### src/rtl/m65c02_mpc_pkg.sv
// Shared microprogram definitions for the M65C02A sequencer and microcycle controller:
// sequencer instruction encodings and microword field layout.
package m65c02_mpc_pkg;

    typedef enum logic [3:0] {
        RTS  = 4'd0,  BSR  = 4'd1,  FTCH = 4'd2,  BMW  = 4'd3,
        BRV0 = 4'd4,  BRV1 = 4'd5,  BRV2 = 4'd6,  BRV3 = 4'd7,
        BTH0 = 4'd8,  BTH1 = 4'd9,  BTH2 = 4'd10, BTH3 = 4'd11,
        BTL0 = 4'd12, BTL1 = 4'd13, BTL2 = 4'd14, BTL3 = 4'd15
    } seq_instr_t;

    // Instruction held on I while reset is active
    localparam logic [3:0] C_RST_I = FTCH;

    // Field positions; the *_OFS fields sit above BA, so they are offsets from pAddrWidth
    localparam int MW_I_LSB   = 0;
    localparam int MW_I_W     = 4;
    localparam int MW_BA_LSB  = 4;
    localparam int MW_LEN_OFS = 4;
    localparam int MW_LEN_W   = 2;
    localparam int MW_MEM_OFS = 6;
    localparam int MW_CTL_OFS = 7;

endpackage

### src/rtl/m65c02_ucycle_wdt.sv
// Memory-handshake watchdog: counts wait clocks and flags the clock on which the wait
// limit is reached.
module m65c02_ucycle_wdt #(
    parameter int pTimeout = 255
) (
    input  logic Clk,
    input  logic Rst,
    input  logic Clr,
    input  logic Run,
    output logic TO
);

    logic [9:0] wcnt_r;

    // Wait counter: cleared by reset or Clr, advances only while a request is unanswered
    always_ff @(posedge Clk) begin
        if (Rst) begin
            wcnt_r <= 10'd0;
        end else if (Clr) begin
            wcnt_r <= 10'd0;
        end else if (Run) begin
            wcnt_r <= wcnt_r + 10'd1;
        end else begin
            wcnt_r <= wcnt_r;
        end
    end

    assign TO = Run & (wcnt_r == 10'(pTimeout - 1));

endmodule

### src/rtl/m65c02_ucycle_ctl.sv
// Microcycle controller: drives the microprogram ROM from the sequencer address, splits the
// microword into fields and generates Rdy from length, memory handshake and Hold.
module m65c02_ucycle_ctl
    import m65c02_mpc_pkg::*;
#(
    parameter int pAddrWidth = 10,
    parameter int pWordWidth = 32,
    parameter int pTimeout   = 255
) (
    input  logic                                Clk,
    input  logic                                Rst,
    input  logic [pAddrWidth-1:0]               MA,
    output logic [pAddrWidth-1:0]               ROM_Addr,
    output logic                                ROM_En,
    input  logic [pWordWidth-1:0]               ROM_Data,
    input  logic                                Hold,
    input  logic                                Mem_Ack,
    output logic                                Rdy,
    output logic [3:0]                          I,
    output logic [pAddrWidth-1:0]               BA,
    output logic [pWordWidth-pAddrWidth-8:0]    Ctl,
    output logic                                Mem_Req,
    output logic                                CycStart,
    output logic                                Bus_Err
);

    logic       drst_r;
    logic [1:0] cnt_r;
    logic       ack_seen_r;
    logic       cyc_start_r;

    logic       rst_act_s;
    logic [1:0] cyc_len_s;
    logic       mem_fld_s;
    logic       len_done_s;
    logic       mem_req_s;
    logic       ack_hit_s;
    logic       to_s;
    logic       mem_done_s;
    logic       rdy_s;

    assign rst_act_s  = Rst | drst_r;
    assign cyc_len_s  = ROM_Data[pAddrWidth+MW_LEN_OFS +: MW_LEN_W];
    assign mem_fld_s  = ROM_Data[pAddrWidth+MW_MEM_OFS];
    assign len_done_s = (cnt_r == cyc_len_s);
    assign mem_req_s  = mem_fld_s & ~ack_seen_r & ~rst_act_s;
    assign ack_hit_s  = mem_req_s & Mem_Ack;
    assign mem_done_s = ~mem_fld_s | ack_seen_r | ack_hit_s | to_s;
    assign rdy_s      = ~rst_act_s & len_done_s & mem_done_s & ~Hold;

    m65c02_ucycle_wdt #(
        .pTimeout (pTimeout)
    ) u_wdt (
        .Clk (Clk),
        .Rst (rst_act_s),
        .Clr (rdy_s | Mem_Ack),
        .Run (mem_req_s & ~Mem_Ack),
        .TO  (to_s)
    );

    // Reset stretch and start-of-microcycle marker
    always_ff @(posedge Clk) begin
        drst_r <= Rst;
        if (Rst) begin
            cyc_start_r <= 1'b0;
        end else begin
            cyc_start_r <= drst_r | rdy_s;
        end
    end

    // Length counter stops once it reaches CycLen, so LenDone stays true while the
    // handshake or Hold stretches the microcycle
    always_ff @(posedge Clk) begin
        if (rst_act_s || rdy_s) begin
            cnt_r <= 2'd0;
        end else if (cnt_r != cyc_len_s) begin
            cnt_r <= cnt_r + 2'd1;
        end else begin
            cnt_r <= cnt_r;
        end
    end

    // Handshake completion flag; a watchdog timeout counts as a completion
    always_ff @(posedge Clk) begin
        if (rst_act_s || rdy_s) begin
            ack_seen_r <= 1'b0;
        end else if (ack_hit_s || to_s) begin
            ack_seen_r <= 1'b1;
        end else begin
            ack_seen_r <= ack_seen_r;
        end
    end

    // Microword field split, forced to a FTCH with empty fields during reset
    always_comb begin
        I   = C_RST_I;
        BA  = '0;
        Ctl = '0;
        if (rst_act_s) begin
            I   = C_RST_I;
            BA  = '0;
            Ctl = '0;
        end else begin
            I   = ROM_Data[MW_I_LSB +: MW_I_W];
            BA  = ROM_Data[MW_BA_LSB +: pAddrWidth];
            Ctl = ROM_Data[pWordWidth-1:pAddrWidth+MW_CTL_OFS];
        end
    end

    assign ROM_Addr = MA;
    assign ROM_En   = rdy_s | rst_act_s;
    assign Rdy      = rdy_s;
    assign Mem_Req  = mem_req_s;
    assign Bus_Err  = to_s;
    assign CycStart = cyc_start_r & ~rst_act_s;

endmodule

### config.mk
export PLATFORM = asap7
export DESIGN_NAME = m65c02_ucycle_ctl
export DESIGN_NICKNAME = d
export VERILOG_FILES = /design/src/rtl/m65c02_mpc_pkg.sv /design/src/rtl/m65c02_ucycle_wdt.sv /design/src/rtl/m65c02_ucycle_ctl.sv
export SDC_FILE = /design/constraint.sdc
export NUM_CORES = 1
export LEC_CHECK = 0
export BUFFER_PORTS_ARGS = -buffer_cell BUFx2_ASAP7_75t_R
export CAP_MARGIN = 0
export CORE_ASPECT_RATIO = 1.2
export CORE_MARGIN = 1
export CORE_UTILIZATION = 45
export CORNER = BC
export DETAILED_ROUTE_END_ITERATION = 8
export HOLD_SLACK_MARGIN = 8.0
export PLACE_DENSITY = 0.94
export SYNTH_ARGS = -nofsm -noshare
export SYNTH_HDL_FRONTEND = slang
export SYNTH_SLANG_ARGS = --single-unit
### constraint.sdc
# times in ps, capacitances in fF
create_clock -name Clk -period 530 [get_ports Clk]
set_clock_uncertainty 5 [all_clocks]
set_input_delay 0 -clock Clk [delete_from_list [all_inputs] [get_ports Clk]]
set_output_delay 0 -clock Clk [all_outputs]
set_load 1 [all_outputs]
# Word level (Yosys, flattened, before mapping)
# Index checks and enable logic that the tools add are counted.
word_totals:
  register_bits: 15
  output_inout_bits: 44
op_classes:
  add_sub_neg: 2
  n_eq_ne: 3
  muxes: 3
  bitwise: 21
  reduce_logical: 3
op_table:
  columns: ["op", "n"]
  rows:
  - ["$mux W15", 1]
  - ["$add A10 B1 Y10 const B", 1]
  - ["$eq A10 B8 Y1 const B", 1]
  - ["$mux W10", 1]
  - ["$and A1 B1 Y1", 9]
  - ["$or A1 B1 Y1", 7]
  - ["$not A1 Y1", 5]
  - ["$mux W4", 1]
  - ["$add A2 B1 Y2 const B", 1]
  - ["$eq A2 B2 Y1", 1]
  - ["$logic_or A1 B1 Y1", 2]
  - ["$ne A2 B2 Y1", 1]
  - ["$reduce_or A2 Y1", 1]

# Logic depth before layout (Yosys ltp)
# Gate-level depths: netlist (run 1).
depth:
  depth_word: 10
  depth_mapped: 7

# Hierarchy
# Synthesis (run 1) repeated with hierarchy kept, for this count alone.
unflattened:
  cells_unflattened: 132
  hier_area_um2: 15.192
modules_own_cells:
  columns: ["module", "n_inst", "cells_per_inst", "area_each_um2", "seq_area_each_um2"]
  rows:
  - ["m65c02_ucycle_ctl", 1, 82, 8.296, 1.458]
  - ["m65c02_ucycle_wdt", 1, 50, 6.896, 2.916]

# Worst setup path before layout (run 1)
# OpenSTA, ideal clock, no wires.
synth_timing:
  path_kind: "reg2reg"
  startpoint: "reg u_wdt.wcnt_r[0]"
  endpoint: "reg u_wdt.wcnt_r[7]"
  setup_time_ps: 14.9
  t_arrival_ps: 176.3
  path_slack_ps: 333.8
  stages_incl_launch_ff: 7
  synth_period_minus_slack_ps: 196.2
  cell_sequence: "DFFHQNx1 > OR3x1 > OR4x1 > BUFx6f > OR4x1 > XOR2x2 > AND2x4"
synth_between:
  elab_chain_len: 7
  elab_cells_between_ends: 8
  cone_classes: "add/sub (1); eq/ne (1); bitwise (5); reduce/logical (1)"
synth_lines:
  columns: ["element", "line_no", "source"]
  rows:
  - ["start, declared", "m65c02_ucycle_wdt.sv:13", "logic [9:0] wcnt_r;"]
  - ["start signal, assigned", "m65c02_ucycle_wdt.sv:22", "wcnt_r <= wcnt_r + 10'd1;"]
  - ["start signal, assigned", "m65c02_ucycle_wdt.sv:24", "wcnt_r <= wcnt_r;"]
  - ["$eq A10 B8 Y1", "m65c02_ucycle_wdt.sv:28", "assign TO = Run & (wcnt_r == 10'(pTimeout - 1));"]
  - ["$and A1 B1 Y1", "m65c02_ucycle_wdt.sv:28", null]
  - ["$or A1 B1 Y1", "m65c02_ucycle_ctl.sv:48", "assign mem_done_s = ~mem_fld_s | ack_seen_r | ack_hit_s | to_s;"]
  - ["$and A1 B1 Y1 (2 in series)", "m65c02_ucycle_ctl.sv:49", "assign rdy_s = ~rst_act_s & len_done_s & mem_done_s & ~Hold;"]
  - ["$or A1 B1 Y1", "m65c02_ucycle_ctl.sv:56", ".Clr (rdy_s | Mem_Ack),"]
  - ["$reduce_or A2 Y1 (no source line)", null, null]
# Parallel ways exist; a longest one is shown, timed or not.
# A chain may end at the register's enable or synchronous reset.

# Worst setup path after layout (run 1)
layout_timing:
  startpoint: "reg drst_r"
  endpoint: "out ROM_En"
layout_between:
  elab_chain_len: 9
  elab_cells_between_ends: 12
  cone_classes: "bitwise (12)"
layout_lines:
  columns: ["element", "line_no", "source"]
  rows:
  - ["start, declared", "m65c02_ucycle_ctl.sv:27", "logic drst_r;"]
  - ["start signal, assigned", "m65c02_ucycle_ctl.sv:63", "drst_r <= Rst;"]
  - ["$or A1 B1 Y1 *", "m65c02_ucycle_ctl.sv:42", "assign rst_act_s = Rst | drst_r;"]
  - ["$not A1 Y1", "m65c02_ucycle_ctl.sv:46, m65c02_ucycle_ctl.sv:49", null]
  - ["$and A1 B1 Y1", "m65c02_ucycle_ctl.sv:46", "assign mem_req_s = mem_fld_s & ~ack_seen_r & ~rst_act_s;"]
  - ["$and A1 B1 Y1, on equally long branches", "m65c02_ucycle_ctl.sv:47, m65c02_ucycle_ctl.sv:57", null]
  - ["$or A1 B1 Y1 / $and A1 B1 Y1 (equally long branches)", "m65c02_ucycle_ctl.sv:48, m65c02_ucycle_wdt.sv:28", null]
  - ["$or A1 B1 Y1", "m65c02_ucycle_ctl.sv:48", null]
  - ["$and A1 B1 Y1 (2 in series)", "m65c02_ucycle_ctl.sv:49", null]
  - ["$or A1 B1 Y1 *", "m65c02_ucycle_ctl.sv:111", "assign ROM_En = rdy_s | rst_act_s;"]
  - ["end, declared", "m65c02_ucycle_ctl.sv:14", "output logic ROM_En,"]
# Mark *: on every way between the ends. The rest lies on a longest branch, timed or not.

==> impl_metrics.tcl, run 1 <==
set metrics [dict create \
    drt_pass1_iterations 2 \
    synth.most_common_cell "AND3x1" \
    fmax_mhz 3628 \
    final_hold_viol_count 0 \
    maxCapViolations 0 \
    gp_congestion 0.4742 \
    pwr_density_cell_nw_per_um2 4711 \
    fillers 172 \
    hold_depth 3 \
    timing.hold.ws_ps 8.934 \
    cts_tree "done" \
    crit_type "reg -> out" \
    die_h_um 8.389 \
    ys_types 23 \
    vias 1486 \
    cts.sinks 15 \
    rows 23 \
    drive_gt1_share_pct 58.53 \
    initial_core_util_pct 46.58 \
    worst_pin_slew_ps 173.4 \
    crit_fanout 34 \
    wl_m4_um 58 \
    syn-num-nets 178 \
    ys_warn_count 1 \
    diodes 0 \
    reg2regPathDepth 5 \
    rr_startpoint "drst_r$_DFF_P_" \
    period_needed_ps 275.6 \
    layout-area-overhead-vs-synth_pct 49.71 \
    yosys.area.top_type "DFFHQNx1" \
    clockRootBuffer "BUFx2" \
    io_pins 90 \
    async_flop_share_pct 0 \
    ys_ff_latch 15 \
    start_kind "flip-flop" \
    required_ps 525 \
    syn_area_um2 15.31 \
    die_width_um 7.324 \
    cts_resized 0 \
    die_area_um2 61.44 \
    final_antenna_net_count 0 \
    slew_headroom_pct 45.83 \
    synth-main-ff-cell "DFFHQNx1" \
    drv_slew 0 \
    netlist_instances 132 \
    grt_pass1_vias 1495 \
    htree_levels 1 \
    viasPerCell 5.650 \
    ys_seq_area_share_pct 28.57 \
    io_buffers 69 \
    drc 0 \
    core_um2 32.86 \
    cts_hold_buf 30 \
    rsz0062_at_grt "false" \
    wl_m2_um 125 \
    r2r_end "u_wdt.wcnt_r[7]$_SDFFE_PP0P_" \
    grt_remaining_overflow 0 \
    status "completed" \
    min_from "Hold" \
    final_nets 264 \
    numCtsBuffers 3 \
    grt_start_max_net_pins 35 \
    ctsLongestPathBuffers 2 \
    synth_top_area_share_pct 28.57 \
    grt_pass1_wl_um 591 \
    wl_m3_um 177 \
    wl_per_cell_um 1.498 \
    hold_end "ack_seen_r$_SDFFE_PP0P_" \
    avgSynthCellArea_um2 0.1160 \
    worst_ep_arrival_time_ps 271 \
    ys_top_cells_by_count "37 x AND3x1, 16 x BUFx2, 15 x DFFHQNx1, 8 x INVx1, 8 x OR4x1" \
    clkTransAtPathRegs_ps 21 \
    hold_class "in -> reg" \
    layout_worst_path_cycle_share_pct 52.01 \
    fin_setup_tns_ps 0 \
    finalSetupViolCount 0 \
    cellLeakagePower_nw 14.24 \
    total_power_w 0.0001080 \
    place_hpwl_um 299 \
    clk-insertion-delay-late_ps 33 \
    drt_iter0_drc 52 \
    timing.reg2reg.setup_slack_ps 259 \
    routed_wl_um 394 \
    synth.area.top_cells "DFFHQNx1 29%, AND3x1 21%, BUFx2 7.6%, OR4x1 5.3%, XOR2x2 5.2%" \
    ir_worst_vdd_mv 3.019 \
    end_kind "output port" \
    grt_usage_pct 7.492 \
    cts_setup_buffers 0 \
]
==> cells in the final DEF, fill, tap and decap left out <==
cell type / synthesis / routed
OA31x2: 2 / 2
AOI21x1: 1 / 1
XOR2x2: 5 / 5
AND3x1: 37 / 37
OR2x2: 3 / 3
OAI21x1: 3 / 3
INVx1: 8 / 8
XNOR2x1: 1 / 1
OR4x1: 8 / 8
AO21x1: 3 / 3
OA211x2: 3 / 3
AND2x4: 2 / 2
OA21x2: 2 / 2
XNOR2x2: 1 / 1
DFFHQNx1: 15 / 15
BUFx12: 0 / 1
NAND2x1: 6 / 6
OR3x1: 7 / 7
NOR2x1: 1 / 1
AND2x2: 5 / 5
INVx2: 1 / 1
BUFx2: 16 / 102
==> worst max-delay path by stage <==
stage	slack (ps)	start	to	depth (start not counted)
3_3_place_gp	263	drst_r$_DFF_P_	u_wdt.wcnt_r[7]$_SDFFE_PP0P_	5
6_report	254	drst_r$_DFF_P_	ROM_En	6
5_1_grt	248	drst_r$_DFF_P_	ROM_En	6
4_1_cts	259	drst_r$_DFF_P_	ROM_En	6
3_5_place_dp	261	drst_r$_DFF_P_	u_wdt.wcnt_r[7]$_SDFFE_PP0P_	5
2_1_floorplan	334	u_wdt.wcnt_r[0]$_SDFFE_PP0P_	u_wdt.wcnt_r[7]$_SDFFE_PP0P_	6
==> registers in the layout (all words and copies together), names as in the netlist <==
| signal | flops |
|---|---|
| u_wdt.wcnt_r | 10 |
| ack_seen_r | 1 |
| cyc_start_r | 1 |
| cnt_r | 2 |
| drst_r | 1 |
==> metal layers <==
layer | global-route usage [%] | vias to the layer above | share of wire [%]
M2 | 15.18 | 711 | 32
M6 | 0 | 0 | 0
M1 | - | 616 | -
M5 | 4.390 | 0 | 8.4
M7 | 0 | - | 0
M4 | 2.873 | 43 | 15
M3 | 14.46 | 116 | 45
==> power by group <==
group	internal (W)	switching [W]
sequential	0.0000430	0.00000201
clock	0.0000203	0.0000150
combinational	0.0000174	0.0000102
total	0.0000808	0.0000272
==> kinds of logic after synthesis <==
| family | synth area share, % |
|---|---|
| simple gates | 40.95 |
| compound gates | 11.24 |
| xor+xnor | 7.429 |
| flops | 28.57 |
| buf+inv | 11.81 |
==> cell type report <==
cell class              instances  area [um2]  share of cell area (%)
multi-input cells              90       9.127                   39.82
inverters                       9      0.4082                   1.781
repair buffers                 99       7.217                   31.49
clock buffers                   4      0.4520                   1.972
well taps                      46       1.341                   5.852
flip-flops and latches         15       4.374                   19.08
==> metrics by stage <==
| stage | setup WS [ps] | std cells | utilization [%] | area (um2) |
|---|---|---|---|---|
| floorplan | 333.8 | 132 | - | 15.31 |
| global placement | 262.5 | 229 | 61.71 | 20.28 |
| detailed placement | 260.7 | 229 | 61.71 | 20.28 |
| CTS | 259.4 | 263 | 69.74 | 22.92 |
| global route | 248.3 | 263 | 69.74 | 22.92 |
| finish | 254.4 | 263 | 69.74 | 22.92 |
==> worst max-delay path, cell delays in order (launching register included) <==
cell and delay (ps):
DFFHQNx1 110, INVx2 22, OR4x1 34, OA31x2 19, OR2x2 22, NAND2x1 9
BUFx2 14
No activity file was read; power rests on OpenSTA's default activity.
==> run 2, diff against run 1 <==
--- a/config.mk
+++ b/config.mk
@@ -9,11 +9,11 @@
 export CAP_MARGIN = 0
 export CORE_ASPECT_RATIO = 1.2
 export CORE_MARGIN = 1
-export CORE_UTILIZATION = 45
+export CORE_UTILIZATION = 38
 export CORNER = BC
 export DETAILED_ROUTE_END_ITERATION = 8
 export HOLD_SLACK_MARGIN = 8.0
-export PLACE_DENSITY = 0.94
+export PLACE_DENSITY = 0.86
 export SYNTH_ARGS = -nofsm -noshare
 export SYNTH_HDL_FRONTEND = slang
 export SYNTH_SLANG_ARGS = --single-unit
==> constraint.sdc (replaced) <==
# times in ps, capacitances in fF
create_clock -name Clk -period 238 [get_ports Clk]
set_clock_uncertainty 5 [all_clocks]
set_input_delay 0 -clock Clk [delete_from_list [all_inputs] [get_ports Clk]]
set_output_delay 0 -clock Clk [all_outputs]
set_load 1 [all_outputs]
==> impl_metrics.tcl, run 2 (synthesis results as in run 1) <==
set metrics [dict create \
    clkTransAtPathRegs_ps 20 \
    diodes 0 \
    p_seq_share_pct 45.3 \
    grt_start_max_net_pins 33 \
    fin_setup_tns_ps 0 \
    drive_gt1_share_pct 59.09 \
    path_cells "OR3x1, OR3x1, OA31x2, OR2x2, NAND2x1, BUFx2" \
    wl_m3_um 191 \
    crit_fanout 5 \
    drt_pass1_iterations 2 \
    cts_hold_buf 30 \
    rsz0062_at_grt "false" \
    drv_slew 0 \
    layout_common_cells "103 x BUFx2, 37 x AND3x1, 15 x DFFHQNx1" \
    p_int_w 0.0001571 \
    numCtsBuffers 3 \
    slew_headroom_pct 81.77 \
    grt_pass1_wl_um 646 \
    drc 0 \
    io_pins 90 \
    start_kind "flip-flop" \
    grt_usage_pct 7.142 \
    largest_reg_flops 10 \
    register_area_um2 4.374 \
    grt_pass1_vias 1493 \
    maxCapViolations 0 \
    crit_type "reg -> out" \
    placed_area_um2 20.66 \
    die_area_um2 69.78 \
    end_kind "output port" \
    vias 1545 \
    netSwitchingFraction_pct 27.03 \
    status "completed" \
    rows 25 \
    die_h_um 8.953 \
    top_register "u_wdt.wcnt_r" \
    grt_remaining_overflow 0 \
    worst_ep_arrival_time_ps 200 \
    power.switching_w 0.00005821 \
    cts_tree "done" \
    pwr_density_cell_nw_per_um2 9305 \
    path_buf_inv 1 \
    layout-area-overhead-vs-synth_pct 51.14 \
    period_needed_ps 204.8 \
    final_antenna_net_count 0 \
    wl_m2_um 148 \
    wl_m4_um 67 \
    max_stage_delay_ps 49 \
    cts.sinks 15 \
    wl_per_cell_um 1.570 \
    cts_resized 0 \
    ir_worst_vdd_mv 3.693 \
    multi_input_area_um2 9.127 \
    fillers 220 \
    maxUsedRoutingLayer "M5" \
    drt_iter0_drc 34 \
    die_width_um 7.794 \
    final_common_cell "BUFx2" \
    cts_setup_buffers 0 \
    reg_top3 "u_wdt.wcnt_r (10), cnt_r (2)" \
    stdcell_area_um2 23.14 \
    timing.hold.ws_ps 9.268 \
    hold_class "in -> reg" \
    ctsLongestPathBuffers 2 \
    finalSetupViolCount 0 \
    p_comb_share_pct 30.2 \
    core_um2 38.64 \
    crit_path_frequent_cell "OR3x1" \
    cellLeakagePower_nw 14.34 \
    required_ps 233 \
    viasPerCell 5.722 \
    layout_worst_path_cycle_share_pct 86.03 \
    initial_core_util_pct 39.62 \
    critPathTopFamily "simple AND/OR/NAND/NOR gates" \
    pre_cts_slack_ps 44.89 \
    worst_slack_ps 33.24 \
    clockRootBuffer "BUFx2" \
    final_nets 267 \
    io_buffers 69 \
    gp_congestion 0.5585 \
    final_hold_viol_count 0 \
    worst_pin_slew_ps 58.32 \
    routed_wl_um 424 \
    place_hpwl_um 318.4 \
    fmax_mhz 4884 \
    clkPwrFrac_pct 24.5 \
    worst_path_max_delay_cell "DFFHQNx1" \
    htree_levels 1 \
    clk-insertion-delay-late_ps 32 \
]
## run 2: worst paths after layout
kind | to | slack, ps | from | cells after the start
worst max-delay path | ROM_En | 33 | u_wdt.wcnt_r[5]$_SDFFE_PP0P_ | 6
worst min-delay path | ack_seen_r$_SDFFE_PP0P_ | 9 | Hold | 3
worst max register to register | u_wdt.wcnt_r[8]$_SDFFE_PP0P_ | 45 | u_wdt.wcnt_r[0]$_SDFFE_PP0P_ | 6
worst min register to register | u_wdt.wcnt_r[1]$_SDFFE_PP0P_ | 44 | u_wdt.wcnt_r[1]$_SDFFE_PP0P_ | 2
## run 2: metrics by stage
stage | instances | total power (W) | utilization [%]
after CTS | 270 | 0.0002162 | 59.89
final | 270 | 0.0002153 | 59.89
after floorplan | 132 | 0.0001346 | -
after global placement | 236 | 0.0001546 | 53.47
after detailed placement | 236 | 0.0001550 | 53.47
after global routing | 270 | 0.0002210 | 59.89
## run 2: final cells by class
cell class | instances | area share (%)
Clock buffer | 4 | 1.260
Inverter | 9 | 1.764
Multi-Input combinational cell | 90 | 39.45
Sequential cell | 15 | 18.90
Tap cell | 50 | 6.301
Timing Repair Buffer | 102 | 32.33
## run 2: power groups by stage
stage | logic (W) | clock network [W] | registers, W
after global placement | 0.0000535 | 0 | 0.000101
after CTS | 0.0000651 | 0.0000536 | 0.0000975
final | 0.0000651 | 0.0000527 | 0.0000975
after global routing | 0.0000678 | 0.0000557 | 0.0000975
after floorplan | 0.0000338 | 0 | 0.000101
after detailed placement | 0.0000539 | 0 | 0.000101
## run 2: worst min-delay path, cell delays in order
cell	delay, ps
BUFx2	10
OR4x1	16
OA211x2	20
## run 2: metal layers
metal	track usage, %	up-vias
M1	-	622
M3	14.60	121
M6	0	0
M5	2.244	0
M7	0	-
M2	14.25	777
M4	3.598	25
